<file path="src/rtl/trace_capture.sv">
// trace_capture: edge-triggered event capture into a first-word-fall-through
// FIFO. Each entry holds tag, (optionally clamped) value, sign flag and the
// free-running cycle timestamp taken when the event was seen. A halt edge
// records a last entry, then the block drains and parks in DONE until reset.
module trace_capture #(
  parameter int DATA_W    = 24,
  parameter int DEPTH     = 16,
  parameter int TS_W      = 20,
  parameter int NEG_CLAMP = 0
) (
  input  logic                     clk,
  input  logic                     rst,
  input  logic                     notify,
  input  logic                     halt,
  input  logic [DATA_W-1:0]        tag_in,
  input  logic [DATA_W-1:0]        val_in,
  output logic                     out_valid,
  input  logic                     out_ready,
  output logic [DATA_W-1:0]        out_tag,
  output logic [DATA_W-1:0]        out_val,
  output logic                     out_neg,
  output logic [TS_W-1:0]          out_ts,
  output logic [$clog2(DEPTH):0]   count,
  output logic                     overflow,
  output logic                     done
);

  localparam int AW = $clog2(DEPTH);

  localparam logic [1:0] ST_RUN   = 2'd0;
  localparam logic [1:0] ST_DRAIN = 2'd1;
  localparam logic [1:0] ST_DONE  = 2'd2;

  logic [1:0]        r_state;
  logic              r_notify_q;
  logic              r_halt_q;
  logic [TS_W-1:0]   r_ts;
  logic [AW-1:0]     r_wr_ptr;
  logic [AW-1:0]     r_rd_ptr;
  logic [AW:0]       r_count;
  logic              r_overflow;

  logic [DATA_W-1:0] r_mem_tag [DEPTH];
  logic [DATA_W-1:0] r_mem_val [DEPTH];
  logic              r_mem_neg [DEPTH];
  logic [TS_W-1:0]   r_mem_ts  [DEPTH];

  logic              w_notify_edge;
  logic              w_halt_edge;
  logic              w_capture;
  logic              w_full;
  logic              w_empty;
  logic              w_pop;
  logic              w_push;
  logic              w_drop;
  logic [DATA_W-1:0] w_val_store;

  assign w_notify_edge = notify & ~r_notify_q;
  assign w_halt_edge   = halt & ~r_halt_q;
  // Coincident notify and halt edges still yield a single entry.
  assign w_capture     = (r_state == ST_RUN) && (w_notify_edge || w_halt_edge);
  assign w_full        = (r_count == (AW+1)'(DEPTH));
  assign w_empty       = (r_count == '0);
  assign w_pop         = !w_empty && out_ready;
  // A pop in the same cycle frees the slot, so a full FIFO can still accept.
  assign w_push        = w_capture && (!w_full || w_pop);
  assign w_drop        = w_capture && w_full && !w_pop;
  assign w_val_store   = ((NEG_CLAMP != 0) && val_in[DATA_W-1]) ? '0 : val_in;

  // Edge-detect copies of the level inputs; cleared by reset so that an input
  // held high through reset is seen as an edge right afterwards.
  always_ff @(posedge clk) begin
    if (rst) begin
      r_notify_q <= 1'b0;
      r_halt_q   <= 1'b0;
    end else begin
      r_notify_q <= notify;
      r_halt_q   <= halt;
    end
  end

  // Saturating free-running cycle timestamp.
  always_ff @(posedge clk) begin
    if (rst) begin
      r_ts <= '0;
    end else if (r_ts != '1) begin
      r_ts <= r_ts + 1'b1;
    end
  end

  // Capture/drain sequencing; DONE is only left through reset.
  always_ff @(posedge clk) begin
    if (rst) begin
      r_state <= ST_RUN;
    end else begin
      case (r_state)
        ST_RUN:   if (w_halt_edge) r_state <= ST_DRAIN;
        ST_DRAIN: if (w_empty) r_state <= ST_DONE;
        ST_DONE:  r_state <= ST_DONE;
        default:  r_state <= ST_RUN;
      endcase
    end
  end

  // FIFO pointers, occupancy and sticky overflow.
  always_ff @(posedge clk) begin
    if (rst) begin
      r_wr_ptr   <= '0;
      r_rd_ptr   <= '0;
      r_count    <= '0;
      r_overflow <= 1'b0;
    end else begin
      if (w_push) r_wr_ptr <= r_wr_ptr + 1'b1;
      if (w_pop)  r_rd_ptr <= r_rd_ptr + 1'b1;
      case ({w_push, w_pop})
        2'b10:   r_count <= r_count + 1'b1;
        2'b01:   r_count <= r_count - 1'b1;
        default: r_count <= r_count;
      endcase
      if (w_drop) r_overflow <= 1'b1;
    end
  end

  // Per-entry storage; the head is read combinationally for fall-through.
  generate
    for (genvar gi = 0; gi < DEPTH; gi++) begin : g_entry
      // Load this slot when it is the write target of an accepted push.
      always_ff @(posedge clk) begin
        if (!rst && w_push && (r_wr_ptr == AW'(gi))) begin
          r_mem_tag[gi] <= tag_in;
          r_mem_val[gi] <= w_val_store;
          r_mem_neg[gi] <= val_in[DATA_W-1];
          r_mem_ts[gi]  <= r_ts;
        end
      end
    end
  endgenerate

  assign out_valid = !w_empty;
  assign out_tag   = r_mem_tag[r_rd_ptr];
  assign out_val   = r_mem_val[r_rd_ptr];
  assign out_neg   = r_mem_neg[r_rd_ptr];
  assign out_ts    = r_mem_ts[r_rd_ptr];
  assign count     = r_count;
  assign overflow  = r_overflow;
  assign done      = (r_state == ST_DONE);

endmodule
</file>
<file path="config.mk">
export PLATFORM = ihp-sg13g2
export DESIGN_NAME = trace_capture
export DESIGN_NICKNAME = d
export VERILOG_FILES = /design/src/rtl/trace_capture.sv
export SDC_FILE = /design/constraint.sdc
export NUM_CORES = 1
export LEC_CHECK = 0
export BUFFER_PORTS_ARGS = -buffer_cell sg13g2_buf_4
export CORE_MARGIN = 24
export CORE_UTILIZATION = 40
export DETAILED_ROUTE_END_ITERATION = 16
export SLEW_MARGIN = 40
export SYNTH_ARGS = -nofsm -noshare
export SYNTH_HDL_FRONTEND = slang
export SYNTH_SLANG_ARGS = --single-unit
</file>
<file path="constraint.sdc">
create_clock -name clk -period 1.5 [get_ports clk]
set_clock_uncertainty 0.1 [all_clocks]
set_input_delay 0.3 -clock clk [delete_from_list [all_inputs] [get_ports clk]]
set_output_delay 0.3 -clock clk [all_outputs]
set_load 0.1 [all_outputs]
</file>
=== Word-level counts from Yosys, hierarchy flattened ===
Memories as Yosys holds them, arrays and structs flattened. A register that Yosys moved wholly into a read port is not among the register bits.
Index checks and enable logic that the tools add are counted.

* Memories: 4
* Logic and storage cells: 361
* Output and inout bits: 77
* Input port bits: 53
* Memory bits (writable): 1104
* Register bits after elaboration: 38

{| class="wikitable"
|+ Memories
! name !! words !! bits a word !! read ports !! clocked after Yosys merged registers in !! wr ports !! RTL line !! RTL
|-
| r_mem_tag || 16 || 24 || 1 || 1 || 1 || 43 || <nowiki>logic [DATA_W-1:0] r_mem_tag [DEPTH];</nowiki>
|-
| r_mem_val || 16 || 24 || 1 || 1 || 1 || 44 || <nowiki>logic [DATA_W-1:0] r_mem_val [DEPTH];</nowiki>
|-
| r_mem_ts || 16 || 20 || 1 || 1 || 1 || 46 || <nowiki>logic [TS_W-1:0] r_mem_ts [DEPTH];</nowiki>
|-
| r_mem_neg || 16 || 1 || 1 || 1 || 1 || 45 || <nowiki>logic r_mem_neg [DEPTH];</nowiki>
|}

* Eq/ne operators: 23
* Add/subtract/negate cells: 5
* Bitwise gates (word level): 4
* Muxes and demuxes: 224
* Reduce and logical (&&, ||, !) cells: 93

{| class="wikitable"
|+ Operators with widths
! operator !! number
|-
| 24-bit 2-to-1 mux || 30
|-
| 24-bit OR reduction || 30
|-
| 20-bit 2-to-1 mux || 15
|-
| 20-bit OR reduction || 15
|-
| 4-bit 2-to-1 mux || 68
|-
| 1-bit 2-to-1 mux || 107
|-
| 4-bit == test (second input constant) || 8
|-
| 1-bit logical AND || 22
|-
| 20-bit by 1-bit adder with 20-bit output (second input constant) || 1
|-
| 20-bit != test (second input constant) || 1
|-
| 4-bit by 3-bit == test with 1-bit output (second input constant) || 4
|-
| 1-bit OR reduction || 15
|-
| 5-bit one-hot mux with 2 select lines || 1
|-
| 4-bit by 1-bit adder with 4-bit output (second input constant) || 2
|-
| 4-bit by 2-bit == test with 1-bit output (second input constant) || 2
|-
| 2-bit one-hot mux with 3 select lines || 1
|-
| 5-bit by 1-bit adder with 5-bit output (second input constant) || 1
|-
| 5-bit == test (second input constant) || 1
|-
| 5-bit logical NOT || 1
|-
| 5-bit by 1-bit subtractor with 5-bit output (second input constant) || 1
|-
| 2-bit by 1-bit == test with 1-bit output (second input constant) || 2
|-
| 2-bit == test (second input constant) || 2
|-
| 4-bit by 1-bit == test with 1-bit output (second input constant) || 1
|-
| 1-bit logical NOT || 4
|-
| 9 further kinds || 14
|}

=== Depth between registers and ports, before layout ===
Gate-level depths: netlist (run 1).

* Depth in word-level cells: 25
* Gate-level depth with buffers: 12
* Gate-level depth less buffers: 5

=== Worst setup path before layout (run 1) ===
No wires, ideal clock.

* Kind: register -> output
* From: register with a tool-made name
* To: output out_val[23]
* Stages on the path, launching flop included: 7
* Buffers on the path: 4
* Arrival: 1.809 ns
* Slack: -0.709 ns
* Data required time: 1.100 ns
* Cell sequence: dfrbpq_1 -> buf_2 -> buf_1 -> buf_1 -> mux4_1 -> mux4_1 -> buf_1

{| class="wikitable"
|+ RTL lines
! what !! RTL line !! RTL
|-
| end, declared || 20 || <nowiki>output logic [DATA_W-1:0] out_val,</nowiki>
|}

==> flow_summary.ini, run 1 <==
[outcome]
status = finished with violations
violations = max-fanout violations, negative setup slack

[drt]
wl_um = 174000
highest_layer = Metal5
wl_metal4_um = 1160
drc = 0
via_per_inst = 5.76
drt_first_pass_iters = 4
wl_metal3_um = 81600
via_count = 28900
drt_iter0_markers = 1128
avgRoutedWirePerCell_um = 34.6
postRouteAntennaNets = 0
drt-metal2-wl_um = 90900

[cts]
clockBufferDepth = 4
cts_buffers = 191
ctsRootBufferMaster = buf_16
cts.sinks = 1130
cts_tree = done
clock_latency_ns = 0.43
clk_pin_slew_ns = 0.02
cts_htree_levels = 5

[sta]
drv_fanout = 1
hold_viol_final = 0
grt_setup_unrepaired = true
whs_ns = 0.124
slew_viol_final = 0
worst_pin_slew_ns = 0.338
clock.fmax_mhz = 483
worst_slack_ns = -0.572
slew_headroom = 0.865
setup_viol = 1156
layout_min_cycle_time_ns = 2.07
post-route-period-util = 1.38

[global_routing]
grt_antenna_before_repair = 2
grt_max_degree = 17
overflow = 0
grt_use_total = 0.0768
grt_pass1_vias = 32300
grt_first_pass_wirelength_um = 256000

[placement]
place_congestion = 0.485
postPlaceCellArea_mm2 = 0.110
portBuffers = 129
dp.final_hpwl_um = 126000

[yosys]
synth_cell_type_count = 33
synth.yosys.seq_area_share = 0.587
synthesis.area_mm2 = 0.0943
synth_cells = 3120
postSynthAreaPerCell_um2 = 30.2
ys_seq_elements = 1130
yosys_warnings = 1

[critical_path]
startpoint_type = flop
crit_type = reg2out
worstPathRequired_ns = 1.10
regToRegSetupSlack_ns = -0.35
end_kind = output port
cp_max_fo = 8
worstPathArrival_ns = 1.67
worst_r2r_path_depth = 11

[floorplanning]
pin_count = 130
die-area_mm2 = 0.285
die_h_um = 534
initial_utilization = 0.405
coreArea_mm2 = 0.233
taps = 0
rows = 127
die_w_um = 534

[pwr]
p_leak_nw = 7830
vdd_drop_max_mv = 9.50
powerDensity_mw_per_mm2 = 750

[worst_hold_path]
holdPathStages = 3
hold_class = in2reg

[layout]
multi_input_area_mm2 = 0.0344
drive_above_1_share = 0.167
stdcell_area_mm2 = 0.128
syn2layout_area_growth_pct = 35.6
nFillCells = 11100
fin_nets = 5058
seqCellArea_mm2 = 0.0554
antennaDiodeCount = 0

[job]
drv_cap = 0
-- layout make-up --
cell class | instances | share of cell area
Clock buffer | 206 | 0.0730
Inverter | 10 | 0.000440
Multi-Input combinational cell | 1598 | 0.269
Sequential cell | 1130 | 0.433
Tie cell | 1130 | 0.0641
Timing Repair Buffer | 944 | 0.161
-- logic make-up (layout without fill, tap and decap cells) --
| logic type | Yosys count | in the layout | share of synthesized area |
|---|---|---|---|
| multiplexers | 1432 | 1432 | 0.347 |
| flip-flops | 1130 | 1130 | 0.587 |
| buffers and inverters | 391 | 1160 | 0.0491 |
| AND/OR/NAND/NOR | 125 | 125 | 0.0119 |
| AO/OA/AOI/OAI | 27 | 27 | 0.00277 |
| XOR/XNOR | 14 | 14 | 0.00215 |
| other | 1 | 1130 | 0.0000769 |
-- registers in the layout (all words and copies together), names as in the netlist, named ones only --
signal      flops
r_wr_ptr        4
r_notify_q      1
r_rd_ptr        4
r_halt_q        1
r_mem_ts      320
count           5
r_mem_tag     384
overflow        1
r_ts           20
r_mem_val     384
r_state         2
-- critical path, cell delays in order, from the launching register on --
cell,delay [ns]
dfrbpq_2,0.21
buf_8,0.12
buf_16,0.10
buf_16,0.08
mux4_1,0.23
mux4_1,0.27
buf_4,0.12
buf_8,0.10
-- power breakdown --
group          switching (mW)  internal, mW
clock network            9.64          20.0
registers                1.06          45.1
logic                    9.13          11.1
total                    19.8          76.2
-- final timing paths --
| kind | startpoint | endpoint |
|---|---|---|
| max | flop | out_ts[0] |
| max reg2reg | count[4] | r_mem_val[5][13] |
| min | rst | r_wr_ptr[0] |
| min reg2reg | overflow | overflow |
-- cells in the final DEF (no fill, tap or decap), types with 5 or more instances in the layout --
cell type	netlist	routed
nand2_2	0	12
tiehi	1	1130
buf_2	37	51
inv_1	9	9
buf_4	77	94
dfrbpq_1	1130	1123
and3_1	6	6
buf_1	208	292
mux2_1	1092	1092
o21ai_1	6	6
nand4_1	6	6
nand3_1	12	12
nor2b_1	9	9
nor2_1	32	32
xnor2_1	11	11
buf_16	10	437
nor3_1	13	13
a21oi_1	17	17
buf_8	49	228
dfrbpq_2	0	7
mux4_1	340	340
dlygate4sd3_1	0	48
and2_1	9	7
nor4_1	5	5
nand2_1	22	10
-- what timing repair did --
item | in CTS | in global routing
pin swaps | 5 | 4
endpoints found under the setup margin | 1160 | 1177
gates resized for setup | 342 | 197
endpoints found under the hold margin | 277 | 9
setup buffers | 67 | 108
hold buffers | 46 | 2
-- cell usage after synthesis (all sizes together) --
| cell | number | area share |
|---|---|---|
| a21oi | 17 | 0.0016 |
| or2 | 1 | 0.000096 |
| tiehi | 1 | 0.000077 |
| nand3b | 2 | 0.00027 |
| nand3 | 12 | 0.0012 |
| xor2 | 3 | 0.00046 |
| and2 | 9 | 0.00087 |
| inv | 10 | 0.00060 |
| mux4 | 340 | 0.14 |
| dfrbpq | 1130 | 0.59 |
| and3 | 8 | 0.0011 |
| nor2b | 9 | 0.00087 |
| nand2b | 2 | 0.00019 |
| nor4 | 6 | 0.00081 |
| a21o | 3 | 0.00040 |
| and4 | 2 | 0.00031 |
| nor3 | 13 | 0.0013 |
| buf | 381 | 0.048 |
| o21ai | 6 | 0.00058 |
| mux2 | 1092 | 0.21 |
| nand2 | 22 | 0.0017 |
| nor2 | 32 | 0.0025 |
| or3 | 1 | 0.00013 |
| xnor2 | 11 | 0.0017 |
| a221oi | 1 | 0.00015 |
| nand4 | 6 | 0.00069 |
-- per-stage QoR --
step / setup TNS [ns] / util / cells / setup WS, ns / power [mW]
finish: -255.58 / 0.549 / 5018 / -0.572 / 96.0
global placement: -493.36 / 0.471 / 4609 / -0.551 / 64.5
global route: -522.58 / 0.549 / 5018 / -0.807 / 98.5
CTS: -325.22 / 0.536 / 4927 / -0.689 / 95.9
detailed placement: -494.66 / 0.471 / 4609 / -0.577 / 64.6
floorplan: -228.66 / - / 4249 / -0.311 / 59.3
-- layer usage --
layer,up-vias,track usage
Metal5,-,0
Metal2,13200,0.177
Metal1,15500,-
Metal4,4,0.000187
Metal3,192,0.133
Note: power is estimated with default switching activity, not from simulation.
==> run 2, diff against run 1 <==
--- a/constraint.sdc
+++ b/constraint.sdc
@@ -4,2 +4,2 @@
 set_output_delay 0.3 -clock clk [all_outputs]
-set_load 0.1 [all_outputs]
+set_load 0.005 [all_outputs]
==> run 2 against run 1 <==
The run still ends with max-fanout violations, negative setup slack unresolved; fmax is 3.6% higher; critical path type unchanged; setup slack better by 0.071 ns; sequential cell count stayed put; via count is 0.34% lower; sequential power hardly changed; first-iteration DRC count is 14% lower; sequential share of layout area is 0.52 points higher; cell count is 1.6% lower; global-route usage is 0.070 points higher; combinational power is 25% lower.
==> flow_summary.ini, run 2 (same netlist as run 1, synthesis figures left out) <==
[outcome]
status = finished with violations
violations = max-fanout violations, negative setup slack

[floorplanning]
taps = 0
pin_count = 130
die-area_mm2 = 0.285
coreArea_mm2 = 0.233
die_h_um = 534
rows = 127
die_w_um = 534
initial_utilization = 0.405

[sta]
setup_viol = 1096
clock.fmax_mhz = 500
layout_min_cycle_time_ns = 2.00
worst_slack_ns = -0.501
post-route-period-util = 1.33
fin_tns_setup_ns = -109.61
slew_headroom = 0.868
whs_ns = 0.0902
grt_setup_unrepaired = true
worst_pin_slew_ns = 0.331
hold_viol_final = 0
slew_viol_final = 0
drv_fanout = 1

[cts]
cts_htree_levels = 5
clockBufferDepth = 4
cts.sinks = 1130
ctsRootBufferMaster = buf_16
cts_tree = done
clock_latency_ns = 0.41
clk_pin_slew_ns = 0.03
cts_buffers = 191

[pwr]
powerDensity_mw_per_mm2 = 718
p_leak_nw = 7890
vdd_drop_max_mv = 14.2

[critical_path]
end_kind = output port
startpoint_type = flop
cp_max_fo = 8
crit_type = reg2out
slowest_stage = mux4_1
regToRegSetupSlack_ns = -0.16
worstPathRequired_ns = 1.10
path_common_cell = mux4_1
crit_buf_inv = 3
critPathMaxStageDelay_ns = 0.28
crit_family = multiplexers
reg2reg_from = r_notify_q
worstPathArrival_ns = 1.60
crit_chain = buf_16, buf_2, mux4_1, mux4_1, buf_8

[global_routing]
grt_use_total = 0.0775
grt_antenna_before_repair = 1
grt_first_pass_wirelength_um = 259000
overflow = 0
grt_max_degree = 17
grt_pass1_vias = 32600

[worst_hold_path]
hp-start = out_ready
hold_class = in2reg

[layout]
final_cell_mix = 1130 x tiehi, 1125 x dfrbpq_1, 1092 x mux2_1
final_util = 0.543
fin_nets = 4976
instances_no_fill = 4936
antennaDiodeCount = 0
nFillCells = 11200
syn2layout_area_growth_pct = 34.0
drive_above_1_share = 0.161
reg_top3 = r_mem_tag: 384 flops, r_mem_val: 384 flops, r_mem_ts: 320 flops
final_common_cell = tiehi

[drt]
drt-metal2-wl_um = 91400
wl_metal3_um = 81900
drt_iter0_markers = 975
drc = 0
wl_metal4_um = 828
via_per_inst = 5.83
postRouteAntennaNets = 0
via_count = 28800
avgRoutedWirePerCell_um = 35.3
wl_um = 174000
drt_first_pass_iters = 4

[placement]
portBuffers = 129
place_congestion = 0.486
dp.final_hpwl_um = 126000
post-place-cells = 4597

[job]
drv_cap = 0
## run 2: path summary, 6_finish.rpt
check | to | depth (start not counted)
worst max-delay path | out_ts[15] | 5
worst min-delay path | overflow | 5
worst max register to register | r_mem_val[1][23] | 10
worst min register to register | overflow | 2
## run 2: power breakdown
group	internal, mW	switching, mW
clock network	20.0	9.57
registers	45.1	1.08
logic	10.1	5.01
## run 2: layout make-up
class | instances | area (um^2) | share of cell area
repair buffers | 862 | 19100 | 0.151
multi-input cells | 1598 | 34400 | 0.272
flip-flops and latches | 1130 | 55400 | 0.438
tie cells | 1130 | 8200 | 0.0649
clock buffers | 206 | 9340 | 0.0739
inverters | 10 | 56.2 | 0.000445
## run 2: worst register-to-register path, stage by stage, from the launching register on
cell and delay, ns:
dfrbpq_1 0.17, nand2b_1 0.10, a221oi_1 0.18, buf_4 0.17
and3_2 0.19, buf_1 0.10, nand2_2 0.10, buf_8 0.12
buf_16 0.10, buf_16 0.09, mux2_1 0.13
## run 2: layer usage
metal / vias to the layer above / GRT usage / part of all wire
Metal1: 15400 / - / -
Metal5: - / 0 / 0.000092
Metal4: 2 / 0 / 0.0048
Metal3: 151 / 0.135 / 0.47
Metal2: 13300 / 0.179 / 0.52
## run 2: what timing repair did
action | in CTS | in global routing
setup buffers | 66 | 28
endpoints found under the setup margin | 1106 | 1159
endpoints found under the hold margin | 230 | 0
hold buffers | 47 | 0
pin swaps | 8 | 6
gates resized for setup | 347 | 151
## run 2: stage by stage
| step | cell area, um^2 | total power [mW] | worst slack, ns |
|---|---|---|---|
| floorplan | 103000 | 55.2 | -0.134 |
| global placement | 109000 | 60.3 | -0.407 |
| detailed placement | 109000 | 60.4 | -0.531 |
| CTS | 124000 | 91.0 | -0.617 |
| global route | 126000 | 93.4 | -0.664 |
| finish | 126000 | 90.8 | -0.501 |
==> run 3, diff against run 2 <==
Settings changed: PLACE_DENSITY set to 0.62.
==> run 3 against run 2 <==
The run still ends with max-fanout violations, negative setup slack unresolved; register-to-register slack got worse by 0.08 ns; total power rose by 0.57%; largest power group unchanged; clock power barely moved; wire length rose by 0.97%; global-route usage barely moved; first-iteration DRC count rose by 1.0%.
==> flow_summary.ini, run 3 (same netlist as run 1, synthesis figures left out) <==
[drt]
highest_layer = Metal4
wl_metal3_um = 80400
drt-metal2-wl_um = 94000
drt_iter0_markers = 985
drt_first_pass_iters = 5
via_per_inst = 5.80
drc = 0
avgRoutedWirePerCell_um = 35.3
postRouteAntennaNets = 0
wl_metal4_um = 1490
via_count = 28900
wl_um = 176000

[sta]
drv_fanout = 1
slew_viol_final = 0
worst_slack_ns = -0.482
post-route-period-util = 1.32
whs_ns = 0.141
clock.fmax_mhz = 505
setup_viol = 1158
slew_headroom = 0.862
hold_viol_final = 0
grt_setup_unrepaired = true
fin_tns_setup_ns = -280.86
worst_pin_slew_ns = 0.346
layout_min_cycle_time_ns = 1.98

[outcome]
status = finished with violations
violations = max-fanout violations, negative setup slack

[cts]
clk_pin_slew_ns = 0.02
clock_latency_ns = 0.43
ctsRootBufferMaster = buf_16
cts_buffers = 191
cts_tree = done
cts_htree_levels = 5
cts.sinks = 1130
clockBufferDepth = 4

[critical_path]
crit_family = multiplexers
reg2reg_from = count[4]
worstPathArrival_ns = 1.58
end_kind = output port
cp_max_fo = 8
path_depth = 7
worstPathRequired_ns = 1.10
crit_type = reg2out
regToRegSetupSlack_ns = -0.24
slowest_stage = mux4_1
worst_r2r_path_depth = 10
path_common_cell = buf_16
startpoint_type = flop
critPathMaxStageDelay_ns = 0.26
rr_endpoint = r_mem_tag[6][20]
crit_buf_inv = 5
crit_chain = buf_16, buf_16, buf_8, buf_16, mux4_1, mux4_1, buf_8

[worst_hold_path]
hold_class = in2reg
holdPathEnd = r_mem_tag[15][3]
hp-start = tag_in[3]
holdPathStages = 3

[floorplanning]
die_w_um = 534
die_h_um = 534
die-area_mm2 = 0.285
initial_utilization = 0.405
rows = 127
taps = 0
pin_count = 130
coreArea_mm2 = 0.233

[pwr]
clock_power_share = 0.324
p_leak_nw = 7840
pwr-share-seq = 0.505
p_comb_frac = 0.171
powerDensity_mw_per_mm2 = 717
sw_frac_of_total = 0.172
switching_power_mw = 15.8
internal_power_mw = 75.6
vdd_drop_max_mv = 11.8

[global_routing]
overflow = 0
grt_use_total = 0.0773
grt_first_pass_wirelength_um = 257000
grt_pass1_vias = 32500
grt_antenna_before_repair = 0
grt_max_degree = 17

[layout]
fin_nets = 5018
drive_above_1_share = 0.162
nFillCells = 11200
antennaDiodeCount = 0
stdcell_area_mm2 = 0.127
final_cell_mix = 1130 x tiehi, 1123 x dfrbpq_1, 1092 x mux2_1
reg_top3 = r_mem_tag: 384 flops, r_mem_val: 384 flops, r_mem_ts: 320 flops
syn2layout_area_growth_pct = 35.0
final_common_cell = tiehi

[placement]
dp.final_hpwl_um = 126000
portBuffers = 129
postPlaceCellArea_mm2 = 0.110
place_congestion = 0.482

[job]
drv_cap = 0
## run 3: cell types whose count changed in the layout (fill, tap and decap cells not counted)
cell           previous run  this run
nor2b_2                   0         1
dlygate4sd3_1            47        43
buf_2                    36        44
nor2b_1                   9         8
buf_16                  438       459
dfrbpq_1               1125      1123
buf_1                   249       286
dfrbpq_2                  5         7
inv_1                     9        10
buf_8                   145       146
buf_4                   153       132
## run 3: cell type report
class | instances | area, um^2 | area share
clock buffer | 206 | 9340 | 0.0733
clock inverter | 1 | 5.44 | 0.0000427
inverter | 10 | 56.2 | 0.000442
multi-input combinational | 1598 | 34400 | 0.270
sequential | 1130 | 55400 | 0.435
tie | 1130 | 8200 | 0.0644
timing repair buffer | 904 | 20000 | 0.157
## run 3: per-layer routing
| layer | GRT usage | vias to the layer above |
|---|---|---|
| Metal1 | - | 15400 |
| Metal5 | 0 | - |
| Metal2 | 0.180 | 13300 |
| Metal4 | 0.000806 | 0 |
| Metal3 | 0.132 | 184 |
## run 3: worst reg2reg max path, stage delays in order (launching register included)
cell      delay (ns)
dfrbpq_2        0.18
nor2b_2         0.09
a221oi_1        0.18
buf_4           0.17
buf_1           0.08
and2_2          0.12
nand3_1         0.21
buf_8           0.17
buf_16          0.10
buf_16          0.10
mux2_1          0.13
## run 3: power by group through the flow
stage	Sequential, mW	Clock (mW)	Combinational (mW)
floorplan	46.1	0	9.14
global placement	46.4	0	14.0
detailed placement	46.5	0	14.0
CTS	46.2	29.8	15.0
global route	46.4	31.0	16.6
finish	46.2	29.6	15.6
## run 3: repair_timing
action / 4_1_cts / 5_1_grt
hold buffers: 43 / 0
resized for setup: 227 / 296
setup endpoints to repair: 1101 / 1169
pin swaps: 7 / 5
hold endpoints to repair: 194 / 0
setup buffers: 58 / 105
## run 3: worst max-delay path by stage
stage,end,slack (ns)
after floorplan,r_mem_val[7][14],-0.13
after global placement,r_mem_val[5][1],-0.41
after detailed placement,out_ts[4],-0.53
after CTS,out_tag[7],-0.66
after global routing,out_tag[4],-0.68
final,out_ts[6],-0.48
## run 3: through the flow
stage | power, mW | std cells | utilization | worst slack, ns
final | 91.4 | 4979 | 0.547 | -0.482
after detailed placement | 60.5 | 4589 | 0.471 | -0.527
after CTS | 91.1 | 4892 | 0.528 | -0.658
after global placement | 60.4 | 4588 | 0.471 | -0.407
after global routing | 94.0 | 4979 | 0.547 | -0.685
after floorplan | 55.2 | 4249 | - | -0.134
